===== src/rtl/lcd_bus_monitor_if.sv =====
// lcd_bus_monitor_if
//   Groups the HD44780-style character-LCD write bus.
//   master : the LCD controller that drives the bus.
//   slave  : the bus monitor that observes it.
// Signals
//   LCD_E    : enable strobe; a transfer is taken on its falling edge.
//   LCD_RS   : 0 = instruction, 1 = data.
//   LCD_RW   : 0 = write, 1 = read.
//   LCD_DATA : 8-bit bus data.
// Handshake: there is no ready/back-pressure path. A transfer is defined by
// RS/RW/DATA being stable while E is high; the transfer happens when E falls.
interface lcd_bus_monitor_if;
  logic       LCD_E;
  logic       LCD_RS;
  logic       LCD_RW;
  logic [7:0] LCD_DATA;

  modport master (output LCD_E, output LCD_RS, output LCD_RW, output LCD_DATA);
  modport slave  (input  LCD_E, input  LCD_RS, input  LCD_RW, input  LCD_DATA);
endinterface


===== src/rtl/lcd_bus_monitor.sv =====
// lcd_bus_monitor
//   Receiving end of an HD44780-style LCD write bus. Each falling edge of E
//   is decoded as an instruction or a data write, and a shadow 2x16 character
//   buffer plus cursor/display state is maintained for readback.
// Optional feature: define LCDMON_BUSY_EN to emulate the LCD busy time and
//   flag strobes that arrive while the emulated LCD is still busy (ERR).
// Ports
//   CLK, RESETN : clock; asynchronous active-high reset.
//   bus         : LCD bus (slave modport of lcd_bus_monitor_if).
//   RD_ADDR     : shadow-buffer index, 0-15 line 1, 16-31 line 2.
//   RD_DATA     : registered character at RD_ADDR (1 CLK latency).
//   CUR_ADDR    : DDRAM address counter.
//   DISP_ON     : display-on bit.   ENTRY_INC : entry-mode I/D bit.
//   CMD_VALID   : one-cycle pulse per accepted write strobe.
//   CMD_RS      : RS of last accepted strobe.  CMD_BYTE : its data.
//   LINE2_DONE  : one-cycle pulse when a data write lands at DDRAM 0x4F.
//   ERR         : sticky busy-violation flag (0 without LCDMON_BUSY_EN).
module lcd_bus_monitor #(
  parameter int CLEAR_BUSY  = 64,
  parameter int BUSY_CYCLES = 2
) (
  input  logic                CLK,
  input  logic                RESETN,
  lcd_bus_monitor_if.slave    bus,
  input  logic [4:0]          RD_ADDR,
  output logic [7:0]          RD_DATA,
  output logic [6:0]          CUR_ADDR,
  output logic                DISP_ON,
  output logic                ENTRY_INC,
  output logic                CMD_VALID,
  output logic                CMD_RS,
  output logic [7:0]          CMD_BYTE,
  output logic                LINE2_DONE,
  output logic                ERR
);

  // Synchronizers. Stage 3 of RS/RW/DATA lines up with e_d_q, so it holds
  // the last sample taken while E was still high.
  logic       e_s1_q, e_s2_q, e_d_q;
  logic       rs_s1_q, rs_s2_q, rs_s3_q;
  logic       rw_s1_q, rw_s2_q, rw_s3_q;
  logic [7:0] dat_s1_q, dat_s2_q, dat_s3_q;

  // Architectural state
  logic [7:0] buf_q [32];
  logic [7:0] buf_d [32];
  logic [6:0] cur_q, cur_d;
  logic       disp_q, disp_d;
  logic       inc_q, inc_d;
  logic [7:0] rd_q, rd_d;
  logic       cv_q, cv_d;
  logic       cmd_rs_q, cmd_rs_d;
  logic [7:0] cmd_byte_q, cmd_byte_d;
  logic       l2_q, l2_d;

  logic fall, accept;

  assign fall   = ~e_s2_q & e_d_q;
  assign accept = fall & ~rw_s3_q;

  // One address-counter step. Offsets above 39 (0x28-0x3F on either line)
  // are treated as the line end before stepping.
  function automatic logic [6:0] step_addr(input logic [6:0] a, input logic up);
    logic [5:0] off;
    off = (a[5:0] > 6'd39) ? 6'd39 : a[5:0];
    if (up) step_addr = (off == 6'd39) ? {~a[6], 6'd0}  : {a[6], off + 6'd1};
    else    step_addr = (off == 6'd0)  ? {~a[6], 6'd39} : {a[6], off - 6'd1};
  endfunction

  always_ff @(posedge CLK or posedge RESETN) begin
    if (RESETN) begin
      e_s1_q   <= 1'b0; e_s2_q   <= 1'b0; e_d_q   <= 1'b0;
      rs_s1_q  <= 1'b0; rs_s2_q  <= 1'b0; rs_s3_q <= 1'b0;
      rw_s1_q  <= 1'b0; rw_s2_q  <= 1'b0; rw_s3_q <= 1'b0;
      dat_s1_q <= 8'h00; dat_s2_q <= 8'h00; dat_s3_q <= 8'h00;
    end else begin
      e_s1_q   <= bus.LCD_E;    e_s2_q   <= e_s1_q;   e_d_q   <= e_s2_q;
      rs_s1_q  <= bus.LCD_RS;   rs_s2_q  <= rs_s1_q;  rs_s3_q <= rs_s2_q;
      rw_s1_q  <= bus.LCD_RW;   rw_s2_q  <= rw_s1_q;  rw_s3_q <= rw_s2_q;
      dat_s1_q <= bus.LCD_DATA; dat_s2_q <= dat_s1_q; dat_s3_q <= dat_s2_q;
    end
  end

  always_comb begin
    buf_d      = buf_q;
    cur_d      = cur_q;
    disp_d     = disp_q;
    inc_d      = inc_q;
    cv_d       = accept;
    cmd_rs_d   = cmd_rs_q;
    cmd_byte_d = cmd_byte_q;
    l2_d       = 1'b0;
    // Reading buf_q gives read-before-write on a same-edge write.
    rd_d       = buf_q[RD_ADDR];

    if (accept) begin
      cmd_rs_d   = rs_s3_q;
      cmd_byte_d = dat_s3_q;
      if (rs_s3_q) begin
        if (cur_q[6:4] == 3'b000) buf_d[{1'b0, cur_q[3:0]}] = dat_s3_q;
        if (cur_q[6:4] == 3'b100) buf_d[{1'b1, cur_q[3:0]}] = dat_s3_q;
        l2_d  = (cur_q == 7'h4F);
        cur_d = step_addr(cur_q, inc_q);
      end else begin
        // Highest set bit selects the instruction.
        if (dat_s3_q[7]) begin
          cur_d = dat_s3_q[6:0];
        end else if (dat_s3_q[6:4] != 3'b000) begin
          // CGRAM address, Function Set, Shift: no shadow state.
        end else if (dat_s3_q[3]) begin
          disp_d = dat_s3_q[2];
        end else if (dat_s3_q[2]) begin
          inc_d = dat_s3_q[1];
        end else if (dat_s3_q[1]) begin
          cur_d = 7'h00;
        end else if (dat_s3_q[0]) begin
          for (int i = 0; i < 32; i++) buf_d[i] = 8'h20;
          cur_d = 7'h00;
          inc_d = 1'b1;
        end
      end
    end
  end

  always_ff @(posedge CLK or posedge RESETN) begin
    if (RESETN) begin
      for (int i = 0; i < 32; i++) buf_q[i] <= 8'h20;
      cur_q      <= 7'h00;
      disp_q     <= 1'b0;
      inc_q      <= 1'b1;
      rd_q       <= 8'h20;
      cv_q       <= 1'b0;
      cmd_rs_q   <= 1'b0;
      cmd_byte_q <= 8'h00;
      l2_q       <= 1'b0;
    end else begin
      for (int i = 0; i < 32; i++) buf_q[i] <= buf_d[i];
      cur_q      <= cur_d;
      disp_q     <= disp_d;
      inc_q      <= inc_d;
      rd_q       <= rd_d;
      cv_q       <= cv_d;
      cmd_rs_q   <= cmd_rs_d;
      cmd_byte_q <= cmd_byte_d;
      l2_q       <= l2_d;
    end
  end

  assign RD_DATA    = rd_q;
  assign CUR_ADDR   = cur_q;
  assign DISP_ON    = disp_q;
  assign ENTRY_INC  = inc_q;
  assign CMD_VALID  = cv_q;
  assign CMD_RS     = cmd_rs_q;
  assign CMD_BYTE   = cmd_byte_q;
  assign LINE2_DONE = l2_q;

`ifdef LCDMON_BUSY_EN
  localparam int BMAX = (CLEAR_BUSY > BUSY_CYCLES) ? CLEAR_BUSY : BUSY_CYCLES;
  localparam int BW   = $clog2(BMAX + 1);

  logic [BW-1:0] busy_q, busy_d;
  logic          err_q, err_d;
  logic          long_cmd;

  // Clear Display and Return Home are the slow instructions.
  assign long_cmd = ~rs_s3_q & (dat_s3_q[7:2] == 6'd0) & (dat_s3_q[1:0] != 2'd0);

  always_comb begin
    busy_d = busy_q;
    err_d  = err_q;
    if (accept) begin
      if (busy_q != '0) err_d = 1'b1;
      busy_d = long_cmd ? BW'(CLEAR_BUSY) : BW'(BUSY_CYCLES);
    end else if (busy_q != '0) begin
      busy_d = busy_q - BW'(1);
    end
  end

  always_ff @(posedge CLK or posedge RESETN) begin
    if (RESETN) begin
      busy_q <= '0;
      err_q  <= 1'b0;
    end else begin
      busy_q <= busy_d;
      err_q  <= err_d;
    end
  end

  assign ERR = err_q;
`else
  logic unused_params;
  assign unused_params = ^{32'(CLEAR_BUSY), 32'(BUSY_CYCLES)};
  assign ERR = 1'b0;
`endif

endmodule

===== src/flat_wrapper.sv =====
// flat-port wrapper written by rule: the top's interface ports become plain ports
module lcd_bus_monitor_flat 
#(
  parameter int CLEAR_BUSY  = 64,
  parameter int BUSY_CYCLES = 2
)
  (CLK, RESETN, RD_ADDR, RD_DATA, CUR_ADDR, DISP_ON, ENTRY_INC, CMD_VALID, CMD_RS, CMD_BYTE, LINE2_DONE, ERR, bus_LCD_E, bus_LCD_RS, bus_LCD_RW, bus_LCD_DATA);
  lcd_bus_monitor_if bus_i ();
  input  logic CLK;
  input  logic RESETN;
  input  logic [4:0] RD_ADDR;
  output logic [7:0] RD_DATA;
  output logic [6:0] CUR_ADDR;
  output logic DISP_ON;
  output logic ENTRY_INC;
  output logic CMD_VALID;
  output logic CMD_RS;
  output logic [7:0] CMD_BYTE;
  output logic LINE2_DONE;
  output logic ERR;
  input wire logic [$bits(bus_i.LCD_E)-1:0] bus_LCD_E;
  input wire logic [$bits(bus_i.LCD_RS)-1:0] bus_LCD_RS;
  input wire logic [$bits(bus_i.LCD_RW)-1:0] bus_LCD_RW;
  input wire logic [$bits(bus_i.LCD_DATA)-1:0] bus_LCD_DATA;
  assign bus_i.LCD_E = bus_LCD_E;
  assign bus_i.LCD_RS = bus_LCD_RS;
  assign bus_i.LCD_RW = bus_LCD_RW;
  assign bus_i.LCD_DATA = bus_LCD_DATA;
  lcd_bus_monitor #(.CLEAR_BUSY(CLEAR_BUSY), .BUSY_CYCLES(BUSY_CYCLES)) u_core (.CLK(CLK), .RESETN(RESETN), .bus(bus_i), .RD_ADDR(RD_ADDR), .RD_DATA(RD_DATA), .CUR_ADDR(CUR_ADDR), .DISP_ON(DISP_ON), .ENTRY_INC(ENTRY_INC), .CMD_VALID(CMD_VALID), .CMD_RS(CMD_RS), .CMD_BYTE(CMD_BYTE), .LINE2_DONE(LINE2_DONE), .ERR(ERR));
endmodule

===== config.mk =====
export PLATFORM = asap7
export DESIGN_NAME = lcd_bus_monitor_flat
export DESIGN_NICKNAME = d
export VERILOG_FILES = /design/src/rtl/lcd_bus_monitor_if.sv /design/src/rtl/lcd_bus_monitor.sv /design/src/flat_wrapper.sv
export SDC_FILE = /design/constraint.sdc
export NUM_CORES = 1
export LEC_CHECK = 0
export BUFFER_PORTS_ARGS = -buffer_cell BUFx2_ASAP7_75t_R
export CAP_MARGIN = 20
export CORE_MARGIN = 1
export CORE_UTILIZATION = 50
export CORNER = TC
export CTS_CLUSTER_SIZE = 25
export DETAILED_ROUTE_END_ITERATION = 6
export PLACE_DENSITY_LB_ADDON = 0.12
export SLEW_MARGIN = 30
export SYNTH_ARGS = -nofsm -noshare
export SYNTH_HDL_FRONTEND = slang
export SYNTH_SLANG_ARGS = --single-unit

===== constraint.sdc =====
# times in ps, capacitances in fF
create_clock -name CLK -period 2180 [get_ports CLK]
set_input_delay 545 -clock CLK [delete_from_list [all_inputs] [get_ports CLK]]
set_output_delay 545 -clock CLK [all_outputs]
set_load 0.5 [all_outputs]

==> impl_results.md, run 1 <==
* Outcome: complete, no violations
* Worst Hold Class: reg2reg
* Worst-path cell chain: BUFx8 > BUFx6f > BUFx24 > BUFx24 > OA211x2 > OR3x1 > AO33x2 > OR2x2
* Global-route wire length before repair at between 8000 and 9000 microns
* Clock Tree Buf Depth at 3
* Critical Path Start Type: primary input
* CP endpoint kind: flop
* Ys Warns at 1
* Via/cell ratio at ~8.3
* Avg Inst Size Synth at about 0.15 sq um
* Initial Util at 50.4%
* DRT antenna net count at 0
* Worst slew margin at ~25%
* Syn Inst Count at about 1.6k
* Post-cts sizing count at 0
* Most frequent cells in the layout: 317 x DFFASRHQNx1, 317 x TIEHIx1, 277 x INVx1, 167 x NAND2x1, 134 x OA211x2
* Crit Path Class: in2reg
* Final Non-Filler Cells at between 2k and 2.5k
* Crit path DAT at 1011 ps
* Setup Skew at between 10 and 15 ps
* Worst-Margin Slew at 239 ps
* Crit share post-route at between 40% and 50%
* Max stage delay cell, worst path: BUFx6f
* Post-Syn Area at roughly 240 sq um
* Utilization after layout at between 50% and 60%
* Die width at 23.7 microns
* CP max FO at between 100 and 150
* P per Cell Area at 1380 nW/um^2
* Max Clk Rate at 1.07 GHz
* Vias in the first global route at 14.2k
* Register area share after synthesis at approximately half
* Post-Route Setup TNS at 0 ps
* Final Wtd Congestion at 0.612
* Post-DP HPWL at 4010 microns
* Clock root cell: BUFx8
* WL per Instance at 3.01 microns
* Die area at 564 sq um
* First DRT Iteration DRCs at just under 600
* Die extent in y at around 24 microns
* Cts bufs inserted at 19
* Max-cap violations at 0
* Leak Pwr at approximately 170 nW
* Core Region at approximately 470 sq um
* Total track usage at between 10% and 20%
* PortBufs at 45
* Top cell by count, worst path: BUFx24
* Htree depth at 1
* Fin crit period at around 930 ps
* Placed cells at around 2.0k
* Residual DRC at 0
* Post-Layout Inst Area at between 200 and 300 sq um
* TritonCTS clock tree: done
* Largest net degree at the start of global routing at ~140
* Fillers at ~2.4k
* Fin nets at ~1.9k
* Fin Hold WS at between 40 and 50 ps
* Hold Vio Cnt, Final at 0
* Antenna cell count at 0
* Placed inst area at ~250 sq um
* Required time of the worst setup path at 2260 ps
* Final Max Tran Viols at 0
* Clock input transition at the sequential cells of the worst setup and hold paths at between 15 and 20 ps
* Unique cell type count in the Yosys netlist at 42
* DR vias at between 15k and 20k
* # clock sinks at 317
* Latest clock arrival within the worst-skew pair at 90 ps
* RSZ-0062 raised after global routing: false
* Drt pass-1 iters at 4
* IO Pins at between 40 and 50
* Ys flop type: DFFASRHQNx1
* Post CTS Setup Buffer Count at 0
* Area delta synth->final at 9.93%
* Share of flip-flops with an asynchronous set or reset at 100%
* Hold buffer count at cts at 0
* Total grt overflow at 0
* Flops & latches, synth at around 320
* Final Setup Violations at 0
* Routed wire length at 6070 microns
* Row count at 80
* Max IR drop VDD at slightly above 0.7 mV
* Share of cells above drive strength 1 at between 20% and 30%
* Critical path's largest stage delay at between 60 and 70 ps
-- synthesized netlist by cell type, types with 2 or more instances --
| cell | instances | area share, % |
|---|---|---|
| AND2x2 | 27 | 1.0 |
| AND3x1 | 22 | 0.81 |
| AND4x1 | 9 | 0.39 |
| AND4x2 | 2 | 0.099 |
| AND5x1 | 3 | 0.15 |
| AO21x1 | 16 | 0.59 |
| AO22x1 | 38 | 2.1 |
| AO22x2 | 46 | 2.8 |
| AO32x1 | 72 | 3.6 |
| AO33x2 | 16 | 0.99 |
| AOI211x1 | 2 | 0.15 |
| AOI21x1 | 8 | 0.39 |
| AOI22x1 | 3 | 0.19 |
| BUFx2 | 107 | 3.3 |
| BUFx3 | 26 | 0.96 |
| BUFx6f | 5 | 0.31 |
| DFFASRHQNx1 | 317 | 51 |
| INVx1 | 279 | 5.2 |
| INVx2 | 2 | 0.049 |
| NAND2x1 | 167 | 6.2 |
| NAND2x2 | 2 | 0.12 |
| NOR2x1 | 16 | 0.59 |
| OA211x2 | 134 | 6.6 |
| OA21x2 | 29 | 1.3 |
| OAI21x1 | 14 | 0.69 |
| OAI22x1 | 90 | 5.6 |
| OR2x2 | 31 | 1.1 |
| OR3x1 | 74 | 2.7 |
| OR4x1 | 2 | 0.086 |
| OR5x1 | 3 | 0.15 |
| XNOR2x2 | 3 | 0.20 |
| XOR2x2 | 2 | 0.14 |
-- per-stage QoR --
stage / setup WS, ps / power [mW]
4_1_cts: 1308 / 0.357
5_1_grt: 1270 / 0.369
3_3_place_gp: 1225 / 0.228
6_report: 1249 / 0.359
2_1_floorplan: 376 / 0.217
3_5_place_dp: 1217 / 0.231
-- cell type report --
type	count	area, sq um	area share [%]
timing repair buffer	73	8.75	3.37
tap	160	4.67	1.80
multi-input combinational	836	92.6	35.6
clock buffer	26	6.77	2.60
clock inverter	6	0.598	0.230
tie	318	13.9	5.35
sequential	317	120	46.2
inverter	282	12.5	4.79
-- worst paths after layout --
check	startpoint	slack, ps	end	cells past startpoint
max	RD_ADDR[0]	1249	u_core.RD_DATA[1]	8
max reg2reg	u_core.rs_s3_q	1678	u_core.buf_q[56]	6
max in group asynchronous	RESETN	1425	u_core.buf_q[93]	6
min	u_core.dat_s1_q[5]	43	u_core.dat_s2_q[5]	1
min reg2reg	u_core.dat_s1_q[5]	43	u_core.dat_s2_q[5]	1
min in group asynchronous	RESETN	457	u_core.CMD_VALID	2
-- registers in the layout, summed over array words and instances, names as in the netlist --
name	flops
u_core.CUR_ADDR	7
u_core.rw_s3_q	1
u_core.rs_s3_q	1
u_core.CMD_BYTE	8
u_core.dat_s1_q	8
u_core.rs_s2_q	1
u_core.CMD_RS	1
u_core.ENTRY_INC	1
u_core.rw_s2_q	1
u_core.dat_s2_q	8
u_core.rs_s1_q	1
u_core.RD_DATA	8
u_core.dat_s3_q	8
u_core.buf_q	256
u_core.e_s2_q	1
u_core.e_d_q	1
u_core.e_s1_q	1
u_core.DISP_ON	1
u_core.LINE2_DONE	1
u_core.CMD_VALID	1
u_core.rw_s1_q	1
-- worst max-delay path, delay by kind of cell --
family,cells,cell delay (ps)
compound gates,2,105
buf+inv,4,191
simple gates,2,55
-- routing by layer --
metal  global-route usage, %  routed length (microns)
M2                      31.2                     2120
M3                      27.3                     3110
M4                      2.32                      717
M5                      1.57                      111
M6                         0                        3
M7                         0                        0
-- where the power goes --
part	switching (mW)	internal, mW	total, mW
Clock	0.0615	0.0663	0.128
Sequential	0.0138	0.132	0.146
Combinational	0.0502	0.0346	0.0849
-- kinds of logic after synthesis --
| family | synth area share (%) |
|---|---|
| AO/OA/AOI/OAI | 25.1 |
| XOR/XNOR | 0.339 |
| buffers and inverters | 9.97 |
| flip-flops | 50.8 |
| other | 0.0370 |
| AND/OR/NAND/NOR | 13.7 |
Note: power is estimated with default switching activity, not from simulation.
==> inputs of run 2 (changes only) <==
- clock period: 2180 -> 805 ps (I/O delays scaled with it)
==> run 2 against run 1 <==
Effect of this change: utilization down 0.41 points; critical endpoint is now CUR_ADDR[3]; clock skew up 3.0 ps; critical path depth down 5.
==> impl_results.md, run 2 (synthesis gave the netlist of run 1 again) <==
* Drt pass-1 iters at 4
* Critical path's largest stage delay at ~150 ps
* Worst-path cell chain: INVx1 > BUFx3 > BUFx2
* Final Setup Violations at 0
* Max Clk Rate at approximately 1.8 GHz
* Worst Hold Class: reg2reg
* Final Max Tran Viols at 0
* Setup Skew at about 13 ps
* Largest net degree at the start of global routing at ~120
* Worst-Margin Slew at around 260 ps
* Latest clock arrival within the worst-skew pair at 96 ps
* Largest reg by FF count: u_core.buf_q
* Max stage delay cell, worst path: DFFASRHQNx1
* Row count at 80
* M4 wire length at 805 microns
* Clock root cell: BUFx8
* Cts bufs inserted at 19
* Hold buffer count at cts at 0
* Post-Route Setup TNS at 0 ps
* Fin nets at between 1.5k and 2k
* Final Power at about 970 uW
* M2 WL at between 2000 and 2500 microns
* Post-cts sizing count at 0
* PortBufs at 45
* Total grt overflow at 0
* Top Family by Delay on Critical Path: flip-flops
* Clock input transition at the sequential cells of the worst setup and hold paths at just over 20 ps
* Clock Tree Buf Depth at 3
* Post-DP HPWL at ~4100 microns
* Die area at approximately 560 sq um
* Max-cap violations at 0
* Fin crit period at between 500 and 600 ps
* Leak Pwr at about 160 nW
* DRT antenna net count at 0
* Max IR drop VDD at around 2.6 mV
* Total track usage at 12.8%
* Number of flip-flops in the largest register at between 200 and 300
* Outcome: complete, no violations
* Area delta synth->final at 9.12%
* IO Pins at 47
* CP Buf/Inv Count at 3
* Routed wire length at about 6100 microns
* RSZ-0062 raised after global routing: false
* # clock sinks at 317
* Core Region at 469 sq um
* WL per Instance at slightly above 3 microns
* Crit path DAT at approximately 350 ps
* Die width at ~24 microns
* Initial Util at between 50 and 60%
* Share of cells above drive strength 1 at a little over a fifth
* Global-route wire length before repair at just under 9000 microns
* Critical Path Start Type: flop
* M3 WL at 3070 microns
* Worst slew margin at roughly a fifth
* Htree depth at 1
* Crit Path Class: reg2out
* TritonCTS clock tree: done
* Final Wtd Congestion at 0.608
* Required time of the worst setup path at between 600 and 700 ps
* Die extent in y at between 20 and 25 microns
* Residual DRC at 0
* First DRT Iteration DRCs at 625
* P per Cell Area at 3760 nW/um^2
* Vias in the first global route at about 14k
* CP endpoint kind: output pin
* CP max FO at 24
* DR vias at ~17k
* Crit share post-route at about 69%
* Hold Vio Cnt, Final at 0
* Post CTS Setup Buffer Count at 0
* Via/cell ratio at approximately 8.4
* Fillers at around 2.4k
* Most frequent cells in the layout: 317 x DFFASRHQNx1, 317 x TIEHIx1, 277 x INVx1, 167 x NAND2x1, 134 x OA211x2
* Antenna cell count at 0
run 2: cell types whose count changed in the layout (fill, tap and decap cells not counted), sizes merged:
cell,previous run,this run
BUF,99,93
INV,288,292
CKINVDC,0,1
run 2: final timing paths:
path                                    startpoint                  to  slack, ps  cells past startpoint
worst min register to register  u_core.dat_s2_q[5]  u_core.dat_s3_q[5]         41                      1
min in group asynchronous                   RESETN  u_core.CUR_ADDR[4]        119                      2
worst min-delay path            u_core.dat_s2_q[5]  u_core.dat_s3_q[5]         41                      1
max in group asynchronous                   RESETN    u_core.buf_q[21]        487                      3
worst max register to register  u_core.CUR_ADDR[1]    u_core.buf_q[96]        343                      5
worst max-delay path            u_core.CUR_ADDR[3]         CUR_ADDR[3]        251                      3
run 2: worst register-to-register path, stage delays in order (launching register included):
cell,delay (ps)
DFFASRHQNx1,119
NOR2x1,107
AND3x1,82
OR2x2,51
NAND2x1,41
AO22x2,34
run 2: through the flow:
| step | worst slack, ps | std cells | utilization (%) | area, sq um | hold slack, ps |
|---|---|---|---|---|---|
| after floorplan | 180 | 1893 | - | 250 | 46.6 |
| after global placement | 292 | 1974 | 53.1 | 249 | 46.7 |
| after detailed placement | 288 | 1974 | 53.1 | 249 | 47.2 |
| after CTS | 261 | 2008 | 54.7 | 256 | 43.7 |
| after global routing | 242 | 2017 | 55.0 | 258 | 42.2 |
| final | 251 | 2017 | 55.0 | 258 | 41.0 |
run 2: final cells by class:
type                       instances  area [sq um]  area share [%]
sequential                       317           120            46.6
multi-input combinational        836          92.6            35.9
tie                              318          13.9            5.39
inverter                         282          12.6            4.87
timing repair buffer              70          6.56            2.54
clock buffer                      23          6.31            2.45
tap                              160          4.67            1.81
clock inverter                    11          1.22           0.475
run 2: routing by layer:
layer,vias up,share of wire (%),global-route usage (%)
M1,5657,-,-
M5,4,2.6,2.22
M4,120,13,3.42
M3,1456,50,26.5
M7,-,0,0
M6,0,0.033,0
M2,9663,34,30.9
run 2: power breakdown:
group	internal [mW]	leakage, nW	total (mW)	switching [mW]
clock	0.172	11.0	0.346	0.174
sequential	0.358	48.0	0.400	0.0419
combinational	0.0901	103	0.225	0.134
==> inputs of run 3 (changes only) <==
- clock period: 805 -> 510 ps (I/O delays scaled with it)
==> run 3 against run 2 <==
Effect of this change: design area rose by 0.80%; hold slack got worse by 8.0 ps; clock-buffer cell count rose by 1; flip-flop and latch count stayed put; critical endpoint unchanged; register-to-register slack got worse by 250 ps; combinational power grew 65%; via count fell by 0.75%; critical path depth did not move; non-clock buffer count up 19; die area unchanged; global-route usage is 0.13 points higher.
==> impl_results.md, run 3 (synthesis gave the netlist of run 1 again) <==
* Outcome: complete, no violations
* Internal Pwr Total at approximately 990 uW
* P per Cell Area at 5930 nW/um^2
* Post-Route Setup TNS at 0 ps
* Crit Path Class: reg2out
* Die width at about 24 microns
* CP Launch Point: u_core.CUR_ADDR[3]
* Critical path's largest stage delay at 110 ps
* CP Buf/Inv Count at 3
* WL per Instance at about 3 microns
* Worst-Margin Slew at 178 ps
* Worst-path cell chain: INVx1 > BUFx3 > BUFx2
* Critical Path Start Type: flop
* Combinational group share of total power at roughly a quarter
* Largest net degree at the start of global routing at ~160
* Fin nets at 1,881
* Fin crit period at 433 ps
* Crit path DAT at 305 ps
* Post-cts sizing count at 0
* Final Non-Filler Cells at slightly above 2k
* Number of flip-flops in the largest register at between 200 and 300
* Total grt overflow at 0
* Initial Util at between 50% and 60%
* Final Max Tran Viols at 0
* Part of the power in registers at roughly two fifths
* Post-DP HPWL at 4150 microns
* DR vias at between 15k and 20k
* P_sw at about 550 uW
* Max stage delay cell, worst path: DFFASRHQNx1
* HP Start: bus_LCD_DATA[1]
* CP endpoint kind: output pin
* Routed wire length at 6180 microns
* Leak Pwr at approximately 160 nW
* Die area at around 560 sq um
* DRT antenna net count at 0
* Clk pwr share at about 36%
* Row count at 80
* Hold buffer count at cts at 0
* Net Sw Frac at 35.7%
* First DRT Iteration DRCs at 626
* Worst slew margin at 44.2%
* Post CTS Setup Buffer Count at 0
* IO Pins at 47
* Fin Hold WS at roughly 33 ps
* Vias in the first global route at between 10k and 15k
* Hold Vio Cnt, Final at 0
* Max Clk Rate at between 2 and 2.5 GHz
* # clock sinks at between 300 and 400
* Antenna cell count at 0
* RSZ-0062 raised after global routing: false
* Setup Skew at 12.2 ps
* Most frequent cells in the layout: 317 x DFFASRHQNx1, 317 x TIEHIx1, 278 x INVx1, 167 x NAND2x1, 134 x OA211x2
* Share of cells above drive strength 1 at between 20 and 25%
* Global-route wire length before repair at 8960 microns
* Max-cap violations at 0
* Residual DRC at 0
* Drt pass-1 iters at 4
* Clock root cell: BUFx8
* Total track usage at between 10% and 20%
* Final Setup Violations at 0
* Placed cells at ~2.0k
* Via/cell ratio at around 8.2
* Required time of the worst setup path at 383 ps
* Top Family by Delay on Critical Path: flip-flops
* Crit share post-route at a little over four fifths
* FF-to-FF Start: u_core.CUR_ADDR[3]
* Area delta synth->final at 10.0%
* TritonCTS clock tree: done
* Max IR drop VDD at roughly 4.3 mV
* Die extent in y at 23.7 microns
* Largest reg by FF count: u_core.buf_q
* Final Wtd Congestion at approximately 0.59
* Latest clock arrival within the worst-skew pair at 95 ps
* Core Region at approximately 470 sq um
* Clock Tree Buf Depth at 3
* Clock input transition at the sequential cells of the worst setup and hold paths at between 15 and 20 ps
* Cts bufs inserted at 19
* Worst Hold Class: in2reg
* Htree depth at 1
* PortBufs at between 40 and 50
* CP max FO at 16
==> run 3: power groups by stage <==
stage	Clock, mW	Sequential (mW)	Combinational (mW)
2_1_floorplan	0	0.613	0.312
3_3_place_gp	0	0.628	0.362
3_5_place_dp	0	0.629	0.364
4_1_cts	0.557	0.617	0.365
5_1_grt	0.578	0.620	0.388
6_report	0.552	0.617	0.372
==> run 3: path summary, 6_finish.rpt <==
check	end	slack, ps	depth (start not counted)
setup / recovery	CUR_ADDR[3]	77	3
hold / removal	u_core.dat_s1_q[1]	33	1
setup reg to reg	u_core.buf_q[59]	92	5
hold reg to reg	u_core.dat_s3_q[5]	42	1
max in group asynchronous	u_core.buf_q[7]	243	5
min in group asynchronous	u_core.e_s1_q	41	2
==> run 3: per-layer routing <==
metal | part of all wire, % | vias to the layer above | GRT usage, % | wire length, microns
M5 | 2.4 | 2 | 2.15 | 150
M7 | 0 | - | 0 | 0
M4 | 12 | 94 | 3.27 | 769
M2 | 34 | 9653 | 30.5 | 2090
M1 | - | 5695 | - | -
M6 | 0 | 0 | 0 | 0
M3 | 51 | 1330 | 27.6 | 3160
==> run 3: cell type report <==
| class | count | area, sq um |
|---|---|---|
| Clock inverter | 10 | 1.15 |
| Clock buffer | 24 | 6.55 |
| Inverter | 282 | 12.5 |
| Multi-Input combinational cell | 836 | 92.6 |
| Tie cell | 318 | 13.9 |
| Tap cell | 160 | 4.67 |
| Sequential cell | 317 | 120 |
| Timing Repair Buffer | 89 | 8.49 |
| Fill cell | 2419 | 209 |
==> run 3: per-stage QoR <==
| stage | total power, mW | setup WS (ps) | instance area [sq um] | util [%] |
|---|---|---|---|---|
| after global routing | 1.59 | 68.0 | 260 | 55.5 |
| final | 1.54 | 77.2 | 260 | 55.5 |
| after floorplan | 0.925 | 63.1 | 250 | - |
| after global placement | 0.990 | 98.6 | 251 | 53.6 |
| after detailed placement | 0.993 | 99.6 | 251 | 53.6 |
| after CTS | 1.54 | 78.0 | 259 | 55.3 |
